==> src/rtl/radix2_div_if.sv <==
// Request/response bundle between the execute stage and the iterative divider.
//   master : execute stage, drives the start request and operands, receives results.
//   slave  : divider, samples the request and returns quotient/remainder with status.
interface radix2_div_if #(
  parameter int unsigned WIDTH = 32
);
  logic             div_en;        // one-cycle start request
  logic             div_signed;    // 1 = DIV, 0 = DIVU
  logic [WIDTH-1:0] dividend;
  logic [WIDTH-1:0] divisor;
  logic [WIDTH-1:0] quotient;      // held until the next result
  logic [WIDTH-1:0] remainder;     // held until the next result
  logic             div_busy;      // high while iterating
  logic             div_complete;  // one-cycle result-valid pulse

  modport master (
    output div_en, div_signed, dividend, divisor,
    input  quotient, remainder, div_busy, div_complete
  );

  modport slave (
    input  div_en, div_signed, dividend, divisor,
    output quotient, remainder, div_busy, div_complete
  );
endinterface

==> src/rtl/radix2_div.sv <==
// Iterative restoring divider for DIV/DIVU. One quotient bit per clock, fixed latency:
// a start accepted on edge N gives div_busy for WIDTH cycles and div_complete one cycle later.
// Ports:
//   clk    : system clock, rising edge
//   reset  : asynchronous, active-high; aborts any operation in flight
//   bus    : radix2_div_if slave (div_en, div_signed, dividend, divisor in;
//            quotient, remainder, div_busy, div_complete out)
module radix2_div #(
  parameter int unsigned WIDTH = 32
) (
  input logic         clk,
  input logic         reset,
  radix2_div_if.slave bus
);

  localparam int unsigned CntW = $clog2(WIDTH) + 1;
  localparam logic [CntW-1:0] LastCnt = CntW'(WIDTH - 1);

  typedef enum logic [1:0] {StIdle, StCalc, StDone} state_e;

  state_e           state_q, state_d;
  logic [CntW-1:0]  cnt_q, cnt_d;
  logic [WIDTH-1:0] rem_q, rem_d;          // partial remainder
  logic [WIDTH-1:0] quo_q, quo_d;          // shifts out dividend bits, shifts in quotient bits
  logic [WIDTH-1:0] dvsr_q, dvsr_d;        // |divisor|
  logic [WIDTH-1:0] dvnd_q, dvnd_d;        // raw dividend, returned on divide-by-zero
  logic             neg_quo_q, neg_quo_d;
  logic             neg_rem_q, neg_rem_d;
  logic             div_zero_q, div_zero_d;
  logic [WIDTH-1:0] quotient_q, quotient_d;
  logic [WIDTH-1:0] remainder_q, remainder_d;

  logic [WIDTH-1:0] dvnd_abs, dvsr_abs;
  logic [WIDTH:0]   rem_shift, trial;
  logic [WIDTH-1:0] rem_next, quo_next;

  // Magnitudes in two's complement; -2^(W-1) maps onto itself, which is the correct
  // unsigned magnitude.
  assign dvnd_abs = (bus.div_signed && bus.dividend[WIDTH-1]) ? -bus.dividend : bus.dividend;
  assign dvsr_abs = (bus.div_signed && bus.divisor[WIDTH-1])  ? -bus.divisor  : bus.divisor;

  // One restoring step; the extra top bit of trial is the borrow.
  assign rem_shift = {rem_q, quo_q[WIDTH-1]};
  assign trial     = rem_shift - {1'b0, dvsr_q};
  assign rem_next  = trial[WIDTH] ? rem_shift[WIDTH-1:0] : trial[WIDTH-1:0];
  assign quo_next  = {quo_q[WIDTH-2:0], ~trial[WIDTH]};

  always_comb begin
    state_d     = state_q;
    cnt_d       = cnt_q;
    rem_d       = rem_q;
    quo_d       = quo_q;
    dvsr_d      = dvsr_q;
    dvnd_d      = dvnd_q;
    neg_quo_d   = neg_quo_q;
    neg_rem_d   = neg_rem_q;
    div_zero_d  = div_zero_q;
    quotient_d  = quotient_q;
    remainder_d = remainder_q;

    unique case (state_q)
      StIdle, StDone: begin
        state_d = StIdle;
        if (bus.div_en) begin
          state_d    = StCalc;
          cnt_d      = '0;
          rem_d      = '0;
          quo_d      = dvnd_abs;
          dvsr_d     = dvsr_abs;
          dvnd_d     = bus.dividend;
          neg_quo_d  = bus.div_signed && (bus.dividend[WIDTH-1] ^ bus.divisor[WIDTH-1]);
          neg_rem_d  = bus.div_signed && bus.dividend[WIDTH-1];
          div_zero_d = (bus.divisor == '0);
        end
      end
      StCalc: begin
        rem_d = rem_next;
        quo_d = quo_next;
        cnt_d = cnt_q + CntW'(1);
        if (cnt_q == LastCnt) begin
          // Results are published on the same edge as the final iteration.
          state_d = StDone;
          if (div_zero_q) begin
            quotient_d  = '1;
            remainder_d = dvnd_q;
          end else begin
            quotient_d  = neg_quo_q ? -quo_next : quo_next;
            remainder_d = neg_rem_q ? -rem_next : rem_next;
          end
        end
      end
      default: state_d = StIdle;
    endcase
  end

  always_ff @(posedge clk or posedge reset) begin
    if (reset) begin
      state_q     <= StIdle;
      cnt_q       <= '0;
      rem_q       <= '0;
      quo_q       <= '0;
      dvsr_q      <= '0;
      dvnd_q      <= '0;
      neg_quo_q   <= 1'b0;
      neg_rem_q   <= 1'b0;
      div_zero_q  <= 1'b0;
      quotient_q  <= '0;
      remainder_q <= '0;
    end else begin
      state_q     <= state_d;
      cnt_q       <= cnt_d;
      rem_q       <= rem_d;
      quo_q       <= quo_d;
      dvsr_q      <= dvsr_d;
      dvnd_q      <= dvnd_d;
      neg_quo_q   <= neg_quo_d;
      neg_rem_q   <= neg_rem_d;
      div_zero_q  <= div_zero_d;
      quotient_q  <= quotient_d;
      remainder_q <= remainder_d;
    end
  end

  assign bus.quotient     = quotient_q;
  assign bus.remainder    = remainder_q;
  assign bus.div_busy     = (state_q == StCalc);
  assign bus.div_complete = (state_q == StDone);

endmodule

==> src/flat_wrapper.sv <==
// flat-port wrapper written by rule: the top's interface ports become plain ports
module radix2_div_flat 
#(
  parameter int unsigned WIDTH = 32
)
  (clk, reset, bus_div_en, bus_div_signed, bus_dividend, bus_divisor, bus_quotient, bus_remainder, bus_div_busy, bus_div_complete);
  radix2_div_if #(.WIDTH(WIDTH)) bus_i ();
  input logic clk;
  input logic reset;
  input wire logic [$bits(bus_i.div_en)-1:0] bus_div_en;
  input wire logic [$bits(bus_i.div_signed)-1:0] bus_div_signed;
  input wire logic [$bits(bus_i.dividend)-1:0] bus_dividend;
  input wire logic [$bits(bus_i.divisor)-1:0] bus_divisor;
  output wire logic [$bits(bus_i.quotient)-1:0] bus_quotient;
  output wire logic [$bits(bus_i.remainder)-1:0] bus_remainder;
  output wire logic [$bits(bus_i.div_busy)-1:0] bus_div_busy;
  output wire logic [$bits(bus_i.div_complete)-1:0] bus_div_complete;
  assign bus_i.div_en = bus_div_en;
  assign bus_i.div_signed = bus_div_signed;
  assign bus_i.dividend = bus_dividend;
  assign bus_i.divisor = bus_divisor;
  assign bus_quotient = bus_i.quotient;
  assign bus_remainder = bus_i.remainder;
  assign bus_div_busy = bus_i.div_busy;
  assign bus_div_complete = bus_i.div_complete;
  radix2_div #(.WIDTH(WIDTH)) u_core (.clk(clk), .reset(reset), .bus(bus_i));
endmodule
==> config.mk <==
export PLATFORM = asap7
export DESIGN_NAME = radix2_div_flat
export DESIGN_NICKNAME = d
export VERILOG_FILES = /design/src/rtl/radix2_div_if.sv /design/src/rtl/radix2_div.sv /design/src/flat_wrapper.sv
export SDC_FILE = /design/constraint.sdc
export NUM_CORES = 1
export LEC_CHECK = 0
export BUFFER_PORTS_ARGS = -buffer_cell BUFx4_ASAP7_75t_R
export CAP_MARGIN = 20
export CORE_ASPECT_RATIO = 1.1
export CORE_UTILIZATION = 50
export CORNER = WC
export DETAILED_ROUTE_END_ITERATION = 10
export PLACE_DENSITY = 0.75
export SETUP_SLACK_MARGIN = 30.0
export SLEW_MARGIN = 30
export SYNTH_ARGS = -nofsm -noshare
export SYNTH_HDL_FRONTEND = slang
export SYNTH_SLANG_ARGS = --single-unit
==> constraint.sdc <==
# times in ps, capacitances in fF
create_clock -name clk -period 1070 [get_ports clk]
set_clock_uncertainty 5 [all_clocks]
set_input_delay 160.5 -clock clk [delete_from_list [all_inputs] [get_ports clk]]
set_output_delay 160.5 -clock clk [all_outputs]
set_load 2 [all_outputs]
==> flow_metrics.py, run 1 <==
metrics = {
    "pwr": {
        "pwr-share-comb": 0.677,
        "p_sw_w": 0.0007086,
        "powerDensity_nw_per_um2": 6719,
        "vdd_ir_drop_max_v": 0.002617,
        "leakage_nw": 2606,
        "seqPwrFrac": 0.241,
        "power_frac_clock": 0.082,
        "intPower_w": 0.0009877,
        "switching_share": 0.4171,
    },
    "cells_and_area": {
        "post-route-util": 0.5771,
        "regArea_sq_um": 76.95,
        "drive_gt1_frac": 0.3776,
        "syn2layout_area_growth_pct": 13.85,
        "antenna_cells": 0,
        "fin_nets": 1975,
        "nFillCells": 2276,
        "multi_input_area_sq_um": 132.2,
    },
    "worst_hold_path": {
        "worstHoldPathType": "in2async",
    },
    "drt": {
        "ant_nets": 0,
        "totalWireLength_um": 4993,
        "wl_per_cell_um": 2.407,
        "drt_pass1_iterations": 5,
        "drc": 0,
        "vias": 16280,
        "via_per_inst": 7.848,
        "drtIter0Drc": 379,
    },
    "logic_synthesis": {
        "ys_types": 42,
        "ys_warn_count": 1,
        "synthTopCellsByArea": "DFFASRHQNx1 35%, XNOR2x2 8.9%, OA21x2 5.9%, NAND2x1 4.9%, AO21x1 4.8%",
        "synthArstFlopShare": 1.000,
        "yosysSeqAreaShare": 0.3465,
        "synth_area_sq_um": 222.1,
        "yosys_register_bits": 203,
        "synth_cells": 1605,
        "avgSynthCellArea_sq_um": 0.1384,
        "synth_most_common_cell": "DFFASRHQNx1",
        "ys.flop_type": "DFFASRHQNx1",
        "synthTopCellsByCount": "203 x DFFASRHQNx1, 128 x OA21x2, 126 x INVx1",
        "yosys.area.top_type": "DFFASRHQNx1",
        "synth_top_area_frac": 0.3465,
    },
    "global_routing": {
        "grt_overflow_total": 0,
        "grt_pass1_vias": 14470,
        "globalRouteTotalUtil": 0.1109,
        "grt_max_degree": 72,
        "grt_pass1_wl_um": 7737,
    },
    "sta": {
        "fin_tns_setup_ps": 0,
        "period_minus_slack_ps": 1020,
        "rsz0062_at_grt": "yes",
        "finalHoldViolCount": 0,
        "tightestPinTransition_ps": 214.9,
        "fmax_mhz": 980.2,
        "setup_viol": 0,
        "relSlewSlack": 0.3284,
        "period_share": 0.9535,
        "drv_slew": 0,
    },
    "worst_setup_path": {
        "crit_type": "reg2reg",
        "cp_max_fo": 14,
        "end_kind": "register",
        "cp_data_required_time_ps": 1169,
        "cp-start-kind": "register",
        "arrival_ps": 1119,
    },
    "floorplan": {
        "dieHeight_um": 24.11,
        "die_area_sq_um": 532.6,
        "die_x_um": 22.10,
        "io_pins": 134,
        "core_sq_um": 438.1,
        "rows": 81,
        "start_util": 0.5069,
    },
    "run": {
        "maxCapViolCount": 0,
    },
    "clock_network": {
        "clock_path_buffers": 3,
        "cts-buffers-inserted": 14,
        "clk_pin_slew_ps": 20,
        "clock-sinks": 203,
        "clk-insertion-delay-late_ps": 118,
        "htreeDepth": 1,
        "cts_tree": "done",
        "clockRootBuffer": "BUFx8",
    },
    "placement": {
        "port_buffers": 133,
        "hpwl_um": 3925,
        "gp_congestion": 0.5978,
    },
    "status": {
        "status": "completed",
    },
}
==> worst max-delay path: stages (launching register included) <==
cell	delay (ps)
DFFASRHQNx1	101
INVx1	35
AND2x2	41
FAx1	49
MAJx2	55
MAJx2	39
AO21x1	50
AO211x2	68
AOI221x1	53
BUFx3	61
AND5x1	45
OR5x1	90
OA211x2	82
AND5x1	46
AND4x1	36
OR4x1	60
OA211x2	58
AO21x1	32
==> cell families after synthesis <==
| kind of cell | after synthesis | synth area share |
|---|---|---|
| compound gates | 502 | 0.2630 |
| simple gates | 488 | 0.2023 |
| buf+inv | 230 | 0.05895 |
| flops | 203 | 0.3465 |
| xor+xnor | 165 | 0.1192 |
| fa+ha+maj | 16 | 0.009781 |
| other cells | 1 | 0.0001969 |
==> area by class of cell <==
cell class | instances | share of cell area
tie | 203 | 0.03512
sequential | 203 | 0.3043
multi-input combinational | 1171 | 0.5229
inverter | 126 | 0.02220
timing repair buffer | 187 | 0.07553
tap | 162 | 0.01868
clock buffer | 18 | 0.01897
clock inverter | 4 | 0.002306
==> repair_timing <==
| item | CTS | global route |
|---|---|---|
| gates resized for setup | 1 | 3 |
| hold buffers | 0 | 0 |
| endpoints found under the setup margin | 4 | 19 |
| gates cloned | 0 | 0 |
| setup buffers | 0 | 6 |
| pin swaps | 0 | 2 |
==> through the flow <==
step                area [sq um]  total power, W  setup slack [ps]  instances  hold slack [ps]
floorplan                  230.9        0.001384             30.43       1807            74.04
global placement           244.7        0.001525             13.79       2034            77.77
detailed placement         246.1        0.001539             13.13       2042            77.96
CTS                        251.7        0.001680             38.86       2064            57.74
global route               252.9        0.001758             29.87       2074            55.83
finish                     252.9        0.001699             49.76       2074            62.22
==> power by group through the flow <==
stage	Combinational [W]	Sequential [W]	Clock [W]
6_report	0.00115	0.000410	0.000139
3_3_place_gp	0.00111	0.000411	0
5_1_grt	0.00120	0.000417	0.000145
2_1_floorplan	0.00100	0.000381	0
3_5_place_dp	0.00113	0.000412	0
4_1_cts	0.00113	0.000409	0.000140
==> routing by layer <==
layer	part of all wire	wire length, um	vias up	GRT usage
M1	-	-	6033	-
M2	0.35	1735	9144	0.2543
M3	0.53	2659	998	0.2463
M4	0.094	468	102	0.01601
M5	0.026	129	0	0.02019
M6	0	0	0	0
M7	0	0	-	0
==> sequential cells by signal, summed over array words and instances, names as in the netlist, 2 cells and up <==
register              flops
u_core.cnt_q              6
u_core.dvnd_q            32
u_core.bus.remainder     32
u_core.rem_q             32
u_core.dvsr_q            32
u_core.quo_q             32
u_core.state_q            2
u_core.bus.quotient      32
==> final timing paths <==
| path | start | slack, ps | cells past startpoint | endpoint |
|---|---|---|---|---|
| max reg2reg | u_core.dvsr_q[0] | 50 | 17 | u_core.bus.remainder[30] |
| min in group clk | u_core.bus.remainder[1] | 77 | 1 | u_core.bus.remainder[1] |
| max in group asynchronous | reset | 842 | 3 | u_core.cnt_q[3] |
| max | u_core.dvsr_q[0] | 50 | 17 | u_core.bus.remainder[30] |
| min | reset | 62 | 2 | u_core.dvsr_q[0] |
| min reg2reg | u_core.bus.remainder[1] | 77 | 1 | u_core.bus.remainder[1] |
==> cells in the final DEF, fill, tap and decap left out, types with 32 or more instances in the layout <==
master and count:
OR3x1 56, DFFASRHQNx1 203, AO21x1 122, XOR2x2 41
BUFx4 135, NAND2x1 125, OR2x2 47, BUFx2 32
XNOR2x2 123, TIEHIx1 203, INVx1 123, AND2x2 84
OA21x2 128, AND3x1 93, OAI22x1 56, OA211x2 47
Power figures use the tool's default switching activity.
==> run 2: changes to the inputs <==
--- a/config.mk
+++ b/config.mk
@@ -11,7 +11,8 @@
 export CORE_UTILIZATION = 50
 export CORNER = WC
 export DETAILED_ROUTE_END_ITERATION = 10
-export PLACE_DENSITY = 0.75
+export PLACE_DENSITY = 0.73
+export REMOVE_ABC_BUFFERS = 1
 export SETUP_SLACK_MARGIN = 30.0
 export SLEW_MARGIN = 30
 export SYNTH_ARGS = -nofsm -noshare
==> run 2 against run 1 <==
Compared with the run above: via count shrank 0.86%; non-clock buffer count increased by 13; final cell count rose by 0.68%; clock power grew 3%; critical path type unchanged; worst setup slack improved by 8.7 ps; largest power group unchanged; combinational power barely moved; sequential share of layout area down 0.29 points; wire length shrank 4.8%.
==> flow_metrics.py, run 2 (same netlist as run 1, synthesis figures left out) <==
metrics = {
    "floorplan": {
        "io_pins": 134,
        "die_x_um": 22.10,
        "die_area_sq_um": 532.6,
        "start_util": 0.5069,
        "core_sq_um": 438.1,
        "rows": 81,
        "dieHeight_um": 24.11,
    },
    "placement": {
        "gp_congestion": 0.5941,
        "placed_cells_incl_taps": 2048,
        "hpwl_um": 3617,
        "port_buffers": 133,
        "dp_slack_ps": 7.845,
    },
    "cells_and_area": {
        "antenna_cells": 0,
        "drive_gt1_frac": 0.3816,
        "layout_common_cells": "203 x DFFASRHQNx1, 203 x TIEHIx1, 133 x BUFx4",
        "nFillCells": 2304,
        "post-route-util": 0.5827,
        "instances_no_fill": 2088,
        "syn2layout_area_growth_pct": 14.95,
        "fin_nets": 1988,
    },
    "global_routing": {
        "grt_pass1_vias": 14510,
        "grt_max_degree": 77,
        "grt_overflow_total": 0,
        "globalRouteTotalUtil": 0.1047,
        "grt_pass1_wl_um": 7395,
    },
    "sta": {
        "holdWs_ps": 77.68,
        "fmax_mhz": 988.6,
        "period_share": 0.9454,
        "worst_slack_ps": 58.45,
        "rsz0062_at_grt": "no",
        "fin_tns_setup_ps": 0,
        "period_minus_slack_ps": 1012,
        "tightestPinTransition_ps": 235.1,
        "relSlewSlack": 0.2652,
        "setup_viol": 0,
        "finalHoldViolCount": 0,
        "drv_slew": 0,
    },
    "drt": {
        "vias": 16140,
        "ant_nets": 0,
        "wl_per_cell_um": 2.276,
        "drtIter0Drc": 368,
        "totalWireLength_um": 4753,
        "drc": 0,
        "via_per_inst": 7.728,
        "drt_pass1_iterations": 4,
    },
    "worst_setup_path": {
        "cp_data_required_time_ps": 1168,
        "critPathTopFamily": "compound AO/OA/AOI/OAI gates",
        "end_kind": "register",
        "arrival_ps": 1110,
        "critical_path_buf_inv_count": 2,
        "cp_max_fo": 8,
        "cp_slowest_cell": "DFFASRHQNx1",
        "crit_path_max_incr_delay_ps": 98,
        "critPathMostFrequentCell": "OA211x2",
        "crit_type": "reg2reg",
        "cp-start-kind": "register",
        "worstPathCellList": "INVx1 > AND2x2 > FAx1 > MAJx2 > MAJx2 > AO21x1 > AO211x2 > AOI221x1 > BUFx2 > OA211x2 > OR5x1 > OA211x2 > AND5x1 > AND4x1 > OR4x1 > OA211x2 > AO21x1",
    },
    "clock_network": {
        "htreeDepth": 1,
        "cts-buffers-inserted": 14,
        "clk-insertion-delay-late_ps": 118,
        "cts_tree": "done",
        "clock_path_buffers": 3,
        "clockRootBuffer": "BUFx8",
        "clk_pin_slew_ps": 23,
        "clock-sinks": 203,
    },
    "pwr": {
        "powerDensity_nw_per_um2": 6642,
        "leakage_nw": 2666,
        "vdd_ir_drop_max_v": 0.003045,
    },
    "worst_hold_path": {
        "worstHoldPathType": "reg2reg",
    },
    "run": {
        "maxCapViolCount": 0,
    },
    "status": {
        "status": "completed",
    },
}
-- run 2: cell count changes in the layout (fill, tap and decap cells not counted), sizes merged --
cell  change
BUF      +15
INV       -1
-- run 2: layout make-up --
class	count	area, sq um	share of cell area
clock buffers	20	5.103	0.01999
clock inverters	3	0.5395	0.002113
inverters	126	5.584	0.02187
multi-input cells	1171	132.2	0.5178
flip-flops and latches	203	76.95	0.3014
well taps	162	4.724	0.01850
tie cells	203	8.879	0.03478
repair buffers	200	21.32	0.08350
-- run 2: final timing paths --
check / start / to / slack (ps) / depth (start not counted)
setup reg to reg: u_core.dvsr_q[0] / u_core.bus.remainder[30] / 58 / 17
max in group asynchronous: reset / u_core.dvsr_q[20] / 694 / 5
hold reg to reg: u_core.bus.quotient[11] / u_core.bus.quotient[11] / 78 / 1
setup / recovery: u_core.dvsr_q[0] / u_core.bus.remainder[30] / 58 / 17
hold / removal: u_core.bus.quotient[11] / u_core.bus.quotient[11] / 78 / 1
min in group asynchronous: reset / u_core.bus.quotient[6] / 92 / 2
-- run 2: power breakdown --
group,internal [W],switching (W)
combinational,0.000612,0.000532
sequential,0.000302,0.000105
clock,0.0000788,0.0000636
-- run 2: worst reg2reg max path: cells and delay by family (launching register included) --
family,cells,stage delay [ps]
adder cells (fa/ha/maj),3,139
AO/OA/AOI/OAI,7,392
flip-flops,1,98
buffers and inverters,2,98
AND/OR/NAND/NOR,5,267
-- run 2: what timing repair did --
| item | 4_1_cts | 5_1_grt |
|---|---|---|
| cloned | 0 | 0 |
| resized for setup | 1 | 0 |
| hold buffers | 0 | 0 |
| setup endpoints to repair | 1 | 5 |
| setup buffers | 0 | 1 |
| pin swaps | 0 | 1 |
-- run 2: through the flow --
step	area, sq um	power (W)
global route	255.3	0.001757
detailed placement	245.8	0.001536
finish	255.3	0.001696
floorplan	223.4	0.001370
CTS	251.7	0.001681
global placement	245.8	0.001523
-- run 2: routing by layer --
layer  routed length, um  part of all wire  vias to the layer above  GRT usage
M1                     -                 -                     6059          -
M2                  1758              0.37                     9083     0.2463
M3                  2474              0.52                      888     0.2267
M4                   396             0.083                      107    0.01587
M5                   123             0.026                        0    0.01967
M6                     0                 0                        0          0
M7                     0                 0                        -          0
